==> src/rtl/la_capture_engine.sv <==
// la_capture_engine: NUM_CH-lane sample capture into an external RAM ring with a programmable
// pre/post-trigger split, edge/pattern/force trigger and a handshaked per-channel readout.
module la_capture_engine #(
  parameter int NUM_CH  = 5,
  parameter int W       = 8,
  parameter int ENTRIES = 384,
  parameter int LOG2    = 9,
  parameter int LOG2CH  = 3
) (
  input  logic                clk,
  input  logic                rst,
  input  logic                arm,
  input  logic                abort,
  input  logic [1:0]          trig_mode,
  input  logic [LOG2CH-1:0]   trig_ch,
  input  logic [NUM_CH-1:0]   trig_mask,
  input  logic [NUM_CH-1:0]   trig_match,
  input  logic [LOG2-1:0]     trig_pos,
  input  logic                wrt_smpl,
  input  logic [NUM_CH*W-1:0] smpl_din,
  input  logic [NUM_CH-1:0]   trig_in,
  output logic                we,
  output logic [LOG2-1:0]     waddr,
  output logic [NUM_CH*W-1:0] wdata,
  output logic [LOG2-1:0]     raddr,
  input  logic [NUM_CH*W-1:0] rdata,
  input  logic                dump,
  input  logic [LOG2CH-1:0]   dump_ch,
  output logic [W-1:0]        out_data,
  output logic                out_vld,
  input  logic                out_rdy,
  output logic                busy,
  output logic                triggered,
  output logic                done
);

  typedef enum logic [2:0] {IDLE, PRE, ARMED, POST, DONE, RD, LAT, SEND} state_t;

  localparam logic [LOG2-1:0] LAST = LOG2'(ENTRIES - 1);
  localparam logic [LOG2:0]   ENT  = (LOG2 + 1)'(ENTRIES);

  state_t              state;
  logic [LOG2-1:0]     wptr, pre_cnt, tpe, oldest, rd_ptr, rd_cnt;
  logic [LOG2:0]       post_cnt;
  logic [1:0]          mode;
  logic [LOG2CH-1:0]   tch, dch;
  logic [NUM_CH-1:0]   mask, match, prev;
  logic                prev_valid;

  logic [LOG2-1:0]     tpe_in, wptr_nxt, rd_ptr_nxt;
  logic [LOG2:0]       post_need;
  logic                cur_bit, prev_bit, ch_ok, fire, capturing;
  logic [W-1:0]        lane;

  always_comb begin
    tpe_in     = (trig_pos > LAST) ? LAST : trig_pos;
    wptr_nxt   = (wptr == LAST) ? '0 : wptr + LOG2'(1);
    rd_ptr_nxt = (rd_ptr == LAST) ? '0 : rd_ptr + LOG2'(1);
    post_need  = ENT - {1'b0, tpe};
    capturing  = (state == PRE) || (state == ARMED) || (state == POST);
    cur_bit    = 1'b0;
    prev_bit   = 1'b0;
    ch_ok      = 1'b0;
    lane       = '0;
    // Out-of-range channel selects leave ch_ok low / lane zero.
    for (int k = 0; k < NUM_CH; k++) begin
      if (tch == LOG2CH'(k)) begin
        cur_bit  = trig_in[k];
        prev_bit = prev[k];
        ch_ok    = 1'b1;
      end
      if (dch == LOG2CH'(k)) lane = rdata[k*W +: W];
    end
    fire = 1'b0;
    case (mode)
      2'b00:   fire = ch_ok & prev_valid & ~prev_bit & cur_bit;
      2'b01:   fire = ch_ok & prev_valid & prev_bit & ~cur_bit;
      2'b10:   fire = (((trig_in ^ match) & mask) == '0);
      default: fire = 1'b1;
    endcase
  end

  always_ff @(posedge clk) begin
    if (rst) begin
      state      <= IDLE;
      we         <= 1'b0;
      waddr      <= '0;
      wdata      <= '0;
      raddr      <= '0;
      out_data   <= '0;
      out_vld    <= 1'b0;
      busy       <= 1'b0;
      triggered  <= 1'b0;
      done       <= 1'b0;
      wptr       <= '0;
      pre_cnt    <= '0;
      post_cnt   <= '0;
      tpe        <= '0;
      oldest     <= '0;
      rd_ptr     <= '0;
      rd_cnt     <= '0;
      mode       <= 2'b00;
      tch        <= '0;
      dch        <= '0;
      mask       <= '0;
      match      <= '0;
      prev       <= '0;
      prev_valid <= 1'b0;
    end else begin
      we <= 1'b0;
      if (abort) begin
        state     <= IDLE;
        busy      <= 1'b0;
        done      <= 1'b0;
        triggered <= 1'b0;
        out_vld   <= 1'b0;
      end else if (arm && !(state inside {RD, LAT, SEND})) begin
        wptr       <= '0;
        waddr      <= '0;
        pre_cnt    <= '0;
        post_cnt   <= '0;
        triggered  <= 1'b0;
        prev_valid <= 1'b0;
        mode       <= trig_mode;
        tch        <= trig_ch;
        mask       <= trig_mask;
        match      <= trig_match;
        tpe        <= tpe_in;
        state      <= (tpe_in == '0) ? ARMED : PRE;
        busy       <= 1'b1;
        done       <= 1'b0;
      end else begin
        if (wrt_smpl && capturing) begin
          we         <= 1'b1;
          waddr      <= wptr;
          wdata      <= smpl_din;
          wptr       <= wptr_nxt;
          prev       <= trig_in;
          prev_valid <= 1'b1;
        end
        case (state)
          PRE: if (wrt_smpl) begin
            pre_cnt <= pre_cnt + LOG2'(1);
            if (pre_cnt + LOG2'(1) == tpe) state <= ARMED;
          end
          ARMED: if (wrt_smpl && fire) begin
            triggered <= 1'b1;
            post_cnt  <= (LOG2 + 1)'(1);
            // With a maximal pre-trigger split the trigger sample alone completes the ring.
            if (post_need == (LOG2 + 1)'(1)) begin
              oldest <= wptr_nxt;
              state  <= DONE;
              busy   <= 1'b0;
              done   <= 1'b1;
            end else begin
              state <= POST;
            end
          end
          POST: if (wrt_smpl) begin
            post_cnt <= post_cnt + (LOG2 + 1)'(1);
            if (post_cnt + (LOG2 + 1)'(1) == post_need) begin
              oldest <= wptr_nxt;
              state  <= DONE;
              busy   <= 1'b0;
              done   <= 1'b1;
            end
          end
          DONE: if (dump) begin
            dch    <= dump_ch;
            rd_ptr <= oldest;
            rd_cnt <= '0;
            raddr  <= oldest;
            done   <= 1'b0;
            state  <= RD;
          end
          RD: state <= LAT;
          LAT: begin
            out_data <= lane;
            out_vld  <= 1'b1;
            state    <= SEND;
          end
          SEND: if (out_rdy) begin
            out_vld <= 1'b0;
            rd_ptr  <= rd_ptr_nxt;
            rd_cnt  <= rd_cnt + LOG2'(1);
            if (rd_cnt == LAST) begin
              state <= DONE;
              done  <= 1'b1;
            end else begin
              raddr <= rd_ptr_nxt;
              state <= RD;
            end
          end
          default: ;
        endcase
      end
    end
  end

endmodule

==> config.mk <==
export PLATFORM = ihp-sg13g2
export DESIGN_NAME = la_capture_engine
export DESIGN_NICKNAME = d
export VERILOG_FILES = /design/src/rtl/la_capture_engine.sv
export SDC_FILE = /design/constraint.sdc
export NUM_CORES = 1
export LEC_CHECK = 0
export ABC_AREA = 1
export BUFFER_PORTS_ARGS = -buffer_cell sg13g2_buf_2
export CORE_MARGIN = 22
export CORE_UTILIZATION = 40
export DETAILED_ROUTE_END_ITERATION = 10
export GPL_ROUTABILITY_DRIVEN = 1
export PLACE_DENSITY_LB_ADDON = 0.12
export SYNTH_ARGS = -nofsm -noshare
export SYNTH_HDL_FRONTEND = slang
export SYNTH_SLANG_ARGS = --single-unit
==> constraint.sdc <==
create_clock -name clk -period 1.94 [get_ports clk]
set_input_delay 0.388 -clock clk [delete_from_list [all_inputs] [get_ports clk]]
set_output_delay 0.388 -clock clk [all_outputs]
set_load 0.05 [all_outputs]
* Word-level counts from Yosys, hierarchy flattened
Cells that the tools add are included.
Word-level totals: register bits after elaboration 162, bits of input ports 119, output and inout port bits 71, logic and storage cells 199
Operators by class: add/sub/neg operators 6, magnitude comparators 1, equality and inequality tests 39, multiplexer cells 80, bitwise operators 11, reductions and logical operators 38
Operator list (number):
- $mux W9 | 20
- $pmux W9 S2 | 4
- $mux W8 | 5
- $add A9 B1 Y9 const B | 4
- $mux W1 | 32
- $mux W10 | 3
- $eq A9 B9 Y1 const B | 3
- $mux W3 | 9
- $pmux W3 S7 | 1
- $pmux W10 S2 | 1
- $eq A3 B2 Y1 const B | 6
- $eq A3 B3 Y1 const B | 6
- $reduce_and A8 Y1 | 2
- $ne A3 B1 Y1 const B | 4
- $reduce_and A3 Y1 | 4
- $reduce_bool A2 Y1 | 6
- $add A10 B1 Y10 const B | 1
- $eq A10 B1 Y1 const B | 1
- $eq A10 B10 Y1 | 1
- $reduce_and A5 Y1 | 2
- $sub A9 B9 Y10 const A | 1
- $eq A3 B1 Y1 const B | 3
- $eq A9 B9 Y1 | 1
- $gt A9 B9 Y1 const B | 1
- 30 further kinds | 54

* Longest topological paths before layout
Gate-level depths: netlist of the first run.
depth in word-level cells 14, gate-level depth with buffers 19, depth with buffers taken out 17

* Worst setup path before layout of the first run
Ideal clock, no wire load.
path kind register to register, from register post_cnt[1], to register oldest[7], library setup time 0.118 ns, data arrival time 1.499 ns, data required time 1.822 ns, slack 0.324 ns, stages on the path, launching flop included 15, path buffers 2, clock period less this slack 1.616 ns, cells stage by stage dfrbpq_1 nand2_2 nor3_2 nand3_1 buf_4 nor3_2 xor2_1 xnor2_1 nand3_1 nand2_2 nand2_1 nor2b_2 buf_8 nand2_2 nor2b_1
Between the ends: longest elaborated chain between the ends 4
RTL lines:
- from (decl) | RTL line 44 | logic [LOG2:0] post_cnt;
- from (signal assigned) | RTL line 148 | post_cnt <= (LOG2 + 1)'(1);
- from (signal assigned) | RTL line 160 | post_cnt <= post_cnt + (LOG2 + 1)'(1);
- $add A10 B1 Y10 | RTL line 161 | if (post_cnt + (LOG2 + 1)'(1) == post_need) begin
- $eq A10 B10 Y1 | RTL line 161
- $ne A2 B1 Y1 (no line)
- $reduce_and A7 Y1 (no line)
- to (signal assigned) | RTL line 151 | oldest <= wptr_nxt;
- to (signal assigned) | RTL line 162 | oldest <= wptr_nxt;
- to (decl) | RTL line 43 | logic [LOG2-1:0] wptr, pre_cnt, tpe, oldest, rd_ptr, rd_cnt;
Every way passes these cells. A chain may end at the register's enable or synchronous reset.

* Worst setup path in the final report of the first run
from register post_cnt[0], to register post_cnt[6]
Between the ends: longest elaborated chain between the ends 4
RTL lines:
- $add A10 B1 Y10 | RTL line 160
- $mux W10 | RTL line 159 | POST: if (wrt_smpl) begin
- $pmux W10 S2 | RTL line 141 | case (state)
- $mux W10 | RTL line 117 | end else if (arm && !(state inside {RD, LAT, SEND})) begin
Every way passes these cells. The select of a mux whose other input is x is not followed.

==> impl_metrics.yaml, run 1 <==
floorplan:
  core-area_sq_um: 38800
  die_h_um: 242
  rows: 52
  start_util_pct: 40.3
  io_pins: 190
  die_w_um: 242
  taps: 0
  fp.dieArea_sq_um: 58400
final_layout:
  drive_gt1_share_pct: 17.7
  layoutNonFillerInstCount: 1527
  antenna_cells: 0
  multiInputGateArea_sq_um: 6310
  finish.utilization_pct: 52.3
  fillers: 2328
  layout.area.seq_sq_um: 7940
  area_growth_pct: 30.0
  nets: 1646
drt:
  drc: 0
  wl_mm: 33.4
  dr.first_iter.drc_count: 341
  first_pass_iters: 4
  avgViaCountPerCell: 5.13
  ant_nets: 0
  wire_per_inst_um: 21.8
  vias: 7834
grt:
  grt_max_degree: 17
  antenna_found_initial: 0
  gr-total-overflow: 0
  grtUsageTotal_pct: 7.68
  grt_pass1_wl_mm: 52.1
  grt_pass1_vias: 8262
synth:
  synth_most_common_cell: "dfrbpq_1"
  yosysUniqueCellTypes: 32
  ys.flop_type: "dfrbpq_1"
  synth_area_sq_um: 15600
  synth.ff_latch_count: 162
  synth_top_area_cell: "dfrbpq_1"
  avgSynthCellArea_sq_um: 14.5
  synth-warning-count: 1
  synth.top_cell.area_share_pct: 50.8
  yosys-top-cells-area: "dfrbpq_1, o21ai_1, a21oi_1, nand2_1, inv_1"
  synthCells: 1078
  synth_common_cells: "dfrbpq_1, inv_1, nand2_1, o21ai_1, a21oi_1"
  ys_seq_area_share_pct: 50.8
clock_network:
  clk_latency_ps: 370
  cts-root-buf: "buf_8"
  numCtsBuffers: 49
  cts_tree: "built"
  clockBufferDepth: 3
  cts.sink_count: 162
  clk_pin_slew_ps: 30
  h-tree-depth: 5
  hold_buffers: 0
sta:
  fin_crit_sh_pct: 93.3
  hold_viol: 0
  drv_slew: 0
  clock_skew_ps: 6.61
  maxSlewHeadroom_pct: 76.9
  worst_pin_slew_ps: 580
  setup-tns-final_ps: 0
  clock.fmax_mhz: 552
  finalSetupViolations: 0
  drv_fanout: 1
  fin_crit_ps: 1810
  whs_ps: 175
pwr:
  p_sw_share_pct: 17.9
  power_mw: 8.99
  leakagePower_nw: 1240
  p_clk_share_pct: 39.5
  peakVddDrop_mv: 7.77
  pwr-share-comb_pct: 7.7
  switchingPower_mw: 1.61
  power_density_nw_per_um2: 443
  internal_power_mw: 7.39
  p_seq_share_pct: 52.8
worst_setup_path:
  start_kind: "register"
  cp_max_fo: 5
  crit_path_end_kind: "register"
  worstSetupPathType: "reg -> reg"
  crit_required_ps: 2180
  arrival_ps: 2050
placement:
  port_buffers: 189
  routabilityCongestion: 0.600
  dp_cells: 1457
  dp_hpwl_mm: 27.0
job:
  drv_cap: 0
min_path:
  hp-class: "in -> reg"
run_status:
  status: "finished, violations left"
  violations: "fanout limit"
==> placed cells by master, fill, tap and decap left out, types with 8 or more instances in the layout <==
master and n:
xnor2_1 29, buf_1 90, nor3_1 31, tiehi 162
nand4_1 15, nand2_1 131, buf_16 16, a21oi_1 129
nand3_1 56, buf_2 196, dfrbpq_1 158, nor2b_1 8
inv_1 157, a22oi_1 22, o21ai_1 131, nor2_1 109
nand2b_1 10, buf_8 35
==> power by group through the flow <==
stage	clock network (mW)	logic (mW)	registers, mW
2_1_floorplan	0	0.358	4.86
3_3_place_gp	0	0.669	4.78
3_5_place_dp	0	0.674	4.79
4_1_cts	3.62	0.677	4.75
5_1_grt	3.79	0.769	4.76
6_report	3.56	0.688	4.75
==> worst paths after layout <==
kind / startpoint / slack [ps] / depth (start not counted) / to
worst max register to register: post_cnt[0]$_SDFFE_PP0P_ / 130 / 18 / post_cnt[6]$_SDFFE_PP0P_
worst min register to register: raddr[2]$_SDFFE_PP0P_ / 290 / 2 / raddr[2]$_SDFFE_PP0P_
worst max-delay path: post_cnt[0]$_SDFFE_PP0P_ / 130 / 18 / post_cnt[6]$_SDFFE_PP0P_
worst min-delay path: smpl_din[20] / 180 / 3 / wdata[20]$_SDFFE_PP0P_
==> state kept, by name, summed over array words and instances (netlist names), 9 cells and up <==
name / flops
pre_cnt: 9
oldest: 9
tpe: 9
wptr: 9
waddr: 9
wdata: 40
rd_cnt: 9
post_cnt: 10
rd_ptr: 9
raddr: 9
==> area by class of cell <==
| type | count | area share, % |
|---|---|---|
| tie cells | 162 | 5.79 |
| clock inverters | 2 | 0.0536 |
| inverters | 158 | 4.26 |
| clock buffers | 49 | 7.41 |
| repair buffers | 289 | 12.3 |
| flip-flops and latches | 162 | 39.1 |
| multi-input cells | 705 | 31.1 |
==> worst max-delay path: stages (launching register included) <==
cell and delay [ps]:
dfrbpq_2 210, nand2_2 70, nor3_2 120, nand3_1 160, buf_2 130, xnor2_1 120
buf_1 100, buf_1 70, buf_1 70, buf_1 60, buf_1 60, buf_1 60
buf_1 70, buf_1 60, buf_1 60, buf_1 60, buf_1 60, a21oi_1 60
nor3_1 80
==> kinds of logic (layout without fill, tap and decap cells) <==
logic type,after synthesis,after routing,share of synthesized area [%]
buf+inv,210,498,8.81
flops,162,162,50.8
other cells,1,162,0.0465
xor+xnor,32,32,2.97
simple gates,387,387,20.4
compound gates,286,286,17.0
==> routing by layer <==
metal | GRT usage, % | wire (um) | share of wire (%)
Metal2 | 17.7 | 17100 | 51
Metal3 | 13.4 | 15800 | 47
Metal4 | 0.105 | 454 | 1.4
Metal5 | 0 | 0 | 0
==> metrics by stage <==
stage / setup WS (ps) / instance area [sq um]
final: 129 / 20300
after global routing: -27.7 / 20300
after CTS: 28.4 / 20100
after detailed placement: -11.2 / 18600
after global placement: 121 / 18600
after floorplan: 324 / 16800
==> what timing repair did <==
item / CTS / global route
setup buffers: 1 / 18
pin swaps: 1 / 8
setup endpoints to repair: 1 / 11
gates resized for setup: 0 / 10
No activity file was read; power rests on OpenSTA's default activity.
==> run 2: changes to the inputs <==
--- a/config.mk
+++ b/config.mk
@@ -11,6 +11,7 @@
 export CORE_UTILIZATION = 40
 export DETAILED_ROUTE_END_ITERATION = 10
 export GPL_ROUTABILITY_DRIVEN = 1
+export GPL_TIMING_DRIVEN = 0
 export PLACE_DENSITY_LB_ADDON = 0.12
 export SYNTH_ARGS = -nofsm -noshare
 export SYNTH_HDL_FRONTEND = slang
==> run 2 against run 1 <==
  * The flow still finishes with violations (fanout limit)
  * Count of clock-buffer cells in the layout did not move
  * Fmax fell by 4.1%
  * Clock power hardly changed
  * Die area unchanged
  * Design area rose by 2.3%
  * Sequential share of layout area is 0.89 points lower
  * Core utilization is 1.2 points higher
  * Critical endpoint is now oldest[0]$_SDFFE_PP0P_
  * Critical path depth is the same
  * Routed wire length increased by 12%
==> impl_metrics.yaml, run 2 (synthesis gave the netlist of run 1 again) <==
final_layout:
  largest_register_ffs: 40
  layoutNonFillerInstCount: 1553
  area_growth_pct: 32.9
  final_common_cell: "buf_2"
  largestRegisters: "wdata (40), post_cnt (10)"
  drive_gt1_share_pct: 20.7
  antenna_cells: 0
  max_flop_register: "wdata"
  layout_common_cells: "buf_2, tiehi, dfrbpq_1"
  nets: 1672
  fillers: 2321
min_path:
  hold_depth: 3
  hp-class: "in -> reg"
drt:
  avgViaCountPerCell: 5.22
  drc: 0
  first_pass_iters: 4
  vias: 8100
  dr.first_iter.drc_count: 388
  topRoutingLayerUsed: "Metal5"
  wl_mm: 37.4
  wl_metal4_um: 777
  ant_nets: 0
  wire_per_inst_um: 24.1
  drt-metal2-wl_mm: 18.9
  metal3RoutedLength_mm: 17.7
sta:
  rsz0062_at_grt: "true"
  worst_slack_ps: 51.4
  clock.fmax_mhz: 529
  worst_pin_slew_ps: 627
  hold_viol: 0
  finalSetupViolations: 0
  maxSlewHeadroom_pct: 75.0
  setup-tns-final_ps: 0
  fin_crit_ps: 1890
  drv_slew: 0
  clock_skew_ps: 3.90
  drv_fanout: 1
  fin_crit_sh_pct: 97.4
job:
  drv_cap: 0
grt:
  antenna_found_initial: 0
  gr-total-overflow: 0
  grt_pass1_vias: 8619
  grt_pass1_wl_mm: 57.6
  grtUsageTotal_pct: 8.57
  grt_max_degree: 17
floorplan:
  die_h_um: 242
  taps: 0
  core-area_sq_um: 38800
  die_w_um: 242
  fp.dieArea_sq_um: 58400
  start_util_pct: 40.3
  io_pins: 190
  rows: 52
clock_network:
  h-tree-depth: 5
  cts.sink_count: 162
  clk_latency_ps: 370
  cts_tree: "built"
  cts-root-buf: "buf_8"
  clockBufferDepth: 3
  numCtsBuffers: 49
  clk_pin_slew_ps: 30
worst_setup_path:
  crit_path_end_kind: "register"
  cp.depth: 18
  crit_end: "oldest[0]$_SDFFE_PP0P_"
  slowest_delay_ps: 190
  cp_max_fo: 8
  path_buf_inv: 4
  arrival_ps: 2130
  path_common_cell: "nor2_1"
  rr_endpoint: "oldest[0]$_SDFFE_PP0P_"
  critPathLaunch: "tpe[1]$_SDFFE_PP0P_"
  crit_required_ps: 2180
  r2r_start: "tpe[1]$_SDFFE_PP0P_"
  crit_chain: "buf_8, nor2_2, buf_1, nand3_1, xnor2_1, xnor2_1, nand2_1, nor2_1, nand2_1, nor2_1, nand3_1, nand2_2, buf_1, nand2_2, nor2b_2, buf_8, nor2_1, nor2_1"
  reg2reg_depth: 18
  worst_path_max_delay_cell: "xnor2_1"
  rrSetupSlack_ps: 50
  path_delay_family: "simple AND/OR/NAND/NOR gates"
  start_kind: "register"
  worstSetupPathType: "reg -> reg"
pwr:
  pwr-share-comb_pct: 8.3
  p_seq_share_pct: 52.3
  peakVddDrop_mv: 28.7
  internal_power_mw: 7.42
  leakagePower_nw: 1220
  power_density_nw_per_um2: 437
  switchingPower_mw: 1.66
  p_sw_share_pct: 18.3
  p_clk_share_pct: 39.4
placement:
  routabilityCongestion: 0.605
  dp_hpwl_mm: 30.2
  port_buffers: 188
  dp_cells: 1476
  pre_cts_ws_ps: -229
run_status:
  status: "finished, violations left"
  violations: "fanout limit"
[run 2: changes by cell type in the layout (fill, tap and decap cells not counted), moves of 4 or more]
cell and delta:
buf_2 +14, buf_4 +8, buf_8 +4, inv_1 -5
inv_2 +4, nand2_1 -5, nand2_2 +5, nor2_1 -12
nor2_2 +12
[run 2: tightest hold or removal path, cell delays in order]
cell,delay (ps)
buf_2,60
inv_1,30
a21oi_1,40
[run 2: worst min path at each step]
| stage | from | end | slack, ps |
|---|---|---|---|
| after floorplan | wptr[6]$_SDFFE_PP0P_ | wptr[6]$_SDFFE_PP0P_ | 270 |
| after global placement | raddr[4]$_SDFFE_PP0P_ | raddr[4]$_SDFFE_PP0P_ | 280 |
| after detailed placement | raddr[0]$_SDFFE_PP0P_ | raddr[0]$_SDFFE_PP0P_ | 280 |
| after CTS | smpl_din[18] | wdata[18]$_SDFFE_PP0P_ | 150 |
| after global routing | smpl_din[10] | wdata[10]$_SDFFE_PP0P_ | 150 |
| final | smpl_din[18] | wdata[18]$_SDFFE_PP0P_ | 180 |
[run 2: cell type report]
| class | instances | area, sq um | share of cell area, % |
|---|---|---|---|
| clock inverters | 2 | 10.9 | 0.0524 |
| inverters | 158 | 878 | 4.23 |
| plain buffers | 51 | 497 | 2.39 |
| repair buffers | 264 | 2370 | 11.4 |
| flip-flops and latches | 162 | 7940 | 38.2 |
| tie cells | 162 | 1180 | 5.66 |
| clock buffers | 49 | 1500 | 7.24 |
| multi-input cells | 705 | 6380 | 30.8 |
[run 2: what timing repair did]
item,in CTS,in global routing
gates cloned,0,0
endpoints found under the setup margin,72,103
pin swaps,4,19
hold endpoints to repair,0,0
gates resized for setup,15,47
setup buffers,11,20
hold buffers,0,0
[run 2: metrics by stage]
step           cell area [sq um]  power [mW]  utilization [%]  hold slack, ps
6_report                   20800        9.07             53.5             180
5_1_grt                    20800        9.37             53.5             148
4_1_cts                    20500        9.10             52.8             149
3_5_place_dp               18800        5.50             48.6             279
3_3_place_gp               18500        5.47             47.7             278
2_1_floorplan              16800        5.22                -             268
[run 2: per-layer routing]
layer | track usage, % | up-vias
Metal1 | - | 4448
Metal2 | 20.0 | 3529
Metal3 | 14.7 | 121
Metal4 | 0.0900 | 2
Metal5 | 0 | -
[run 2: power groups by stage]
| stage | logic (mW) | registers [mW] | clock network (mW) |
|---|---|---|---|
| detailed placement | 0.720 | 4.78 | 0 |
| global route | 0.839 | 4.75 | 3.77 |
| floorplan | 0.358 | 4.86 | 0 |
| CTS | 0.727 | 4.74 | 3.63 |
| finish | 0.757 | 4.74 | 3.57 |
| global placement | 0.688 | 4.78 | 0 |
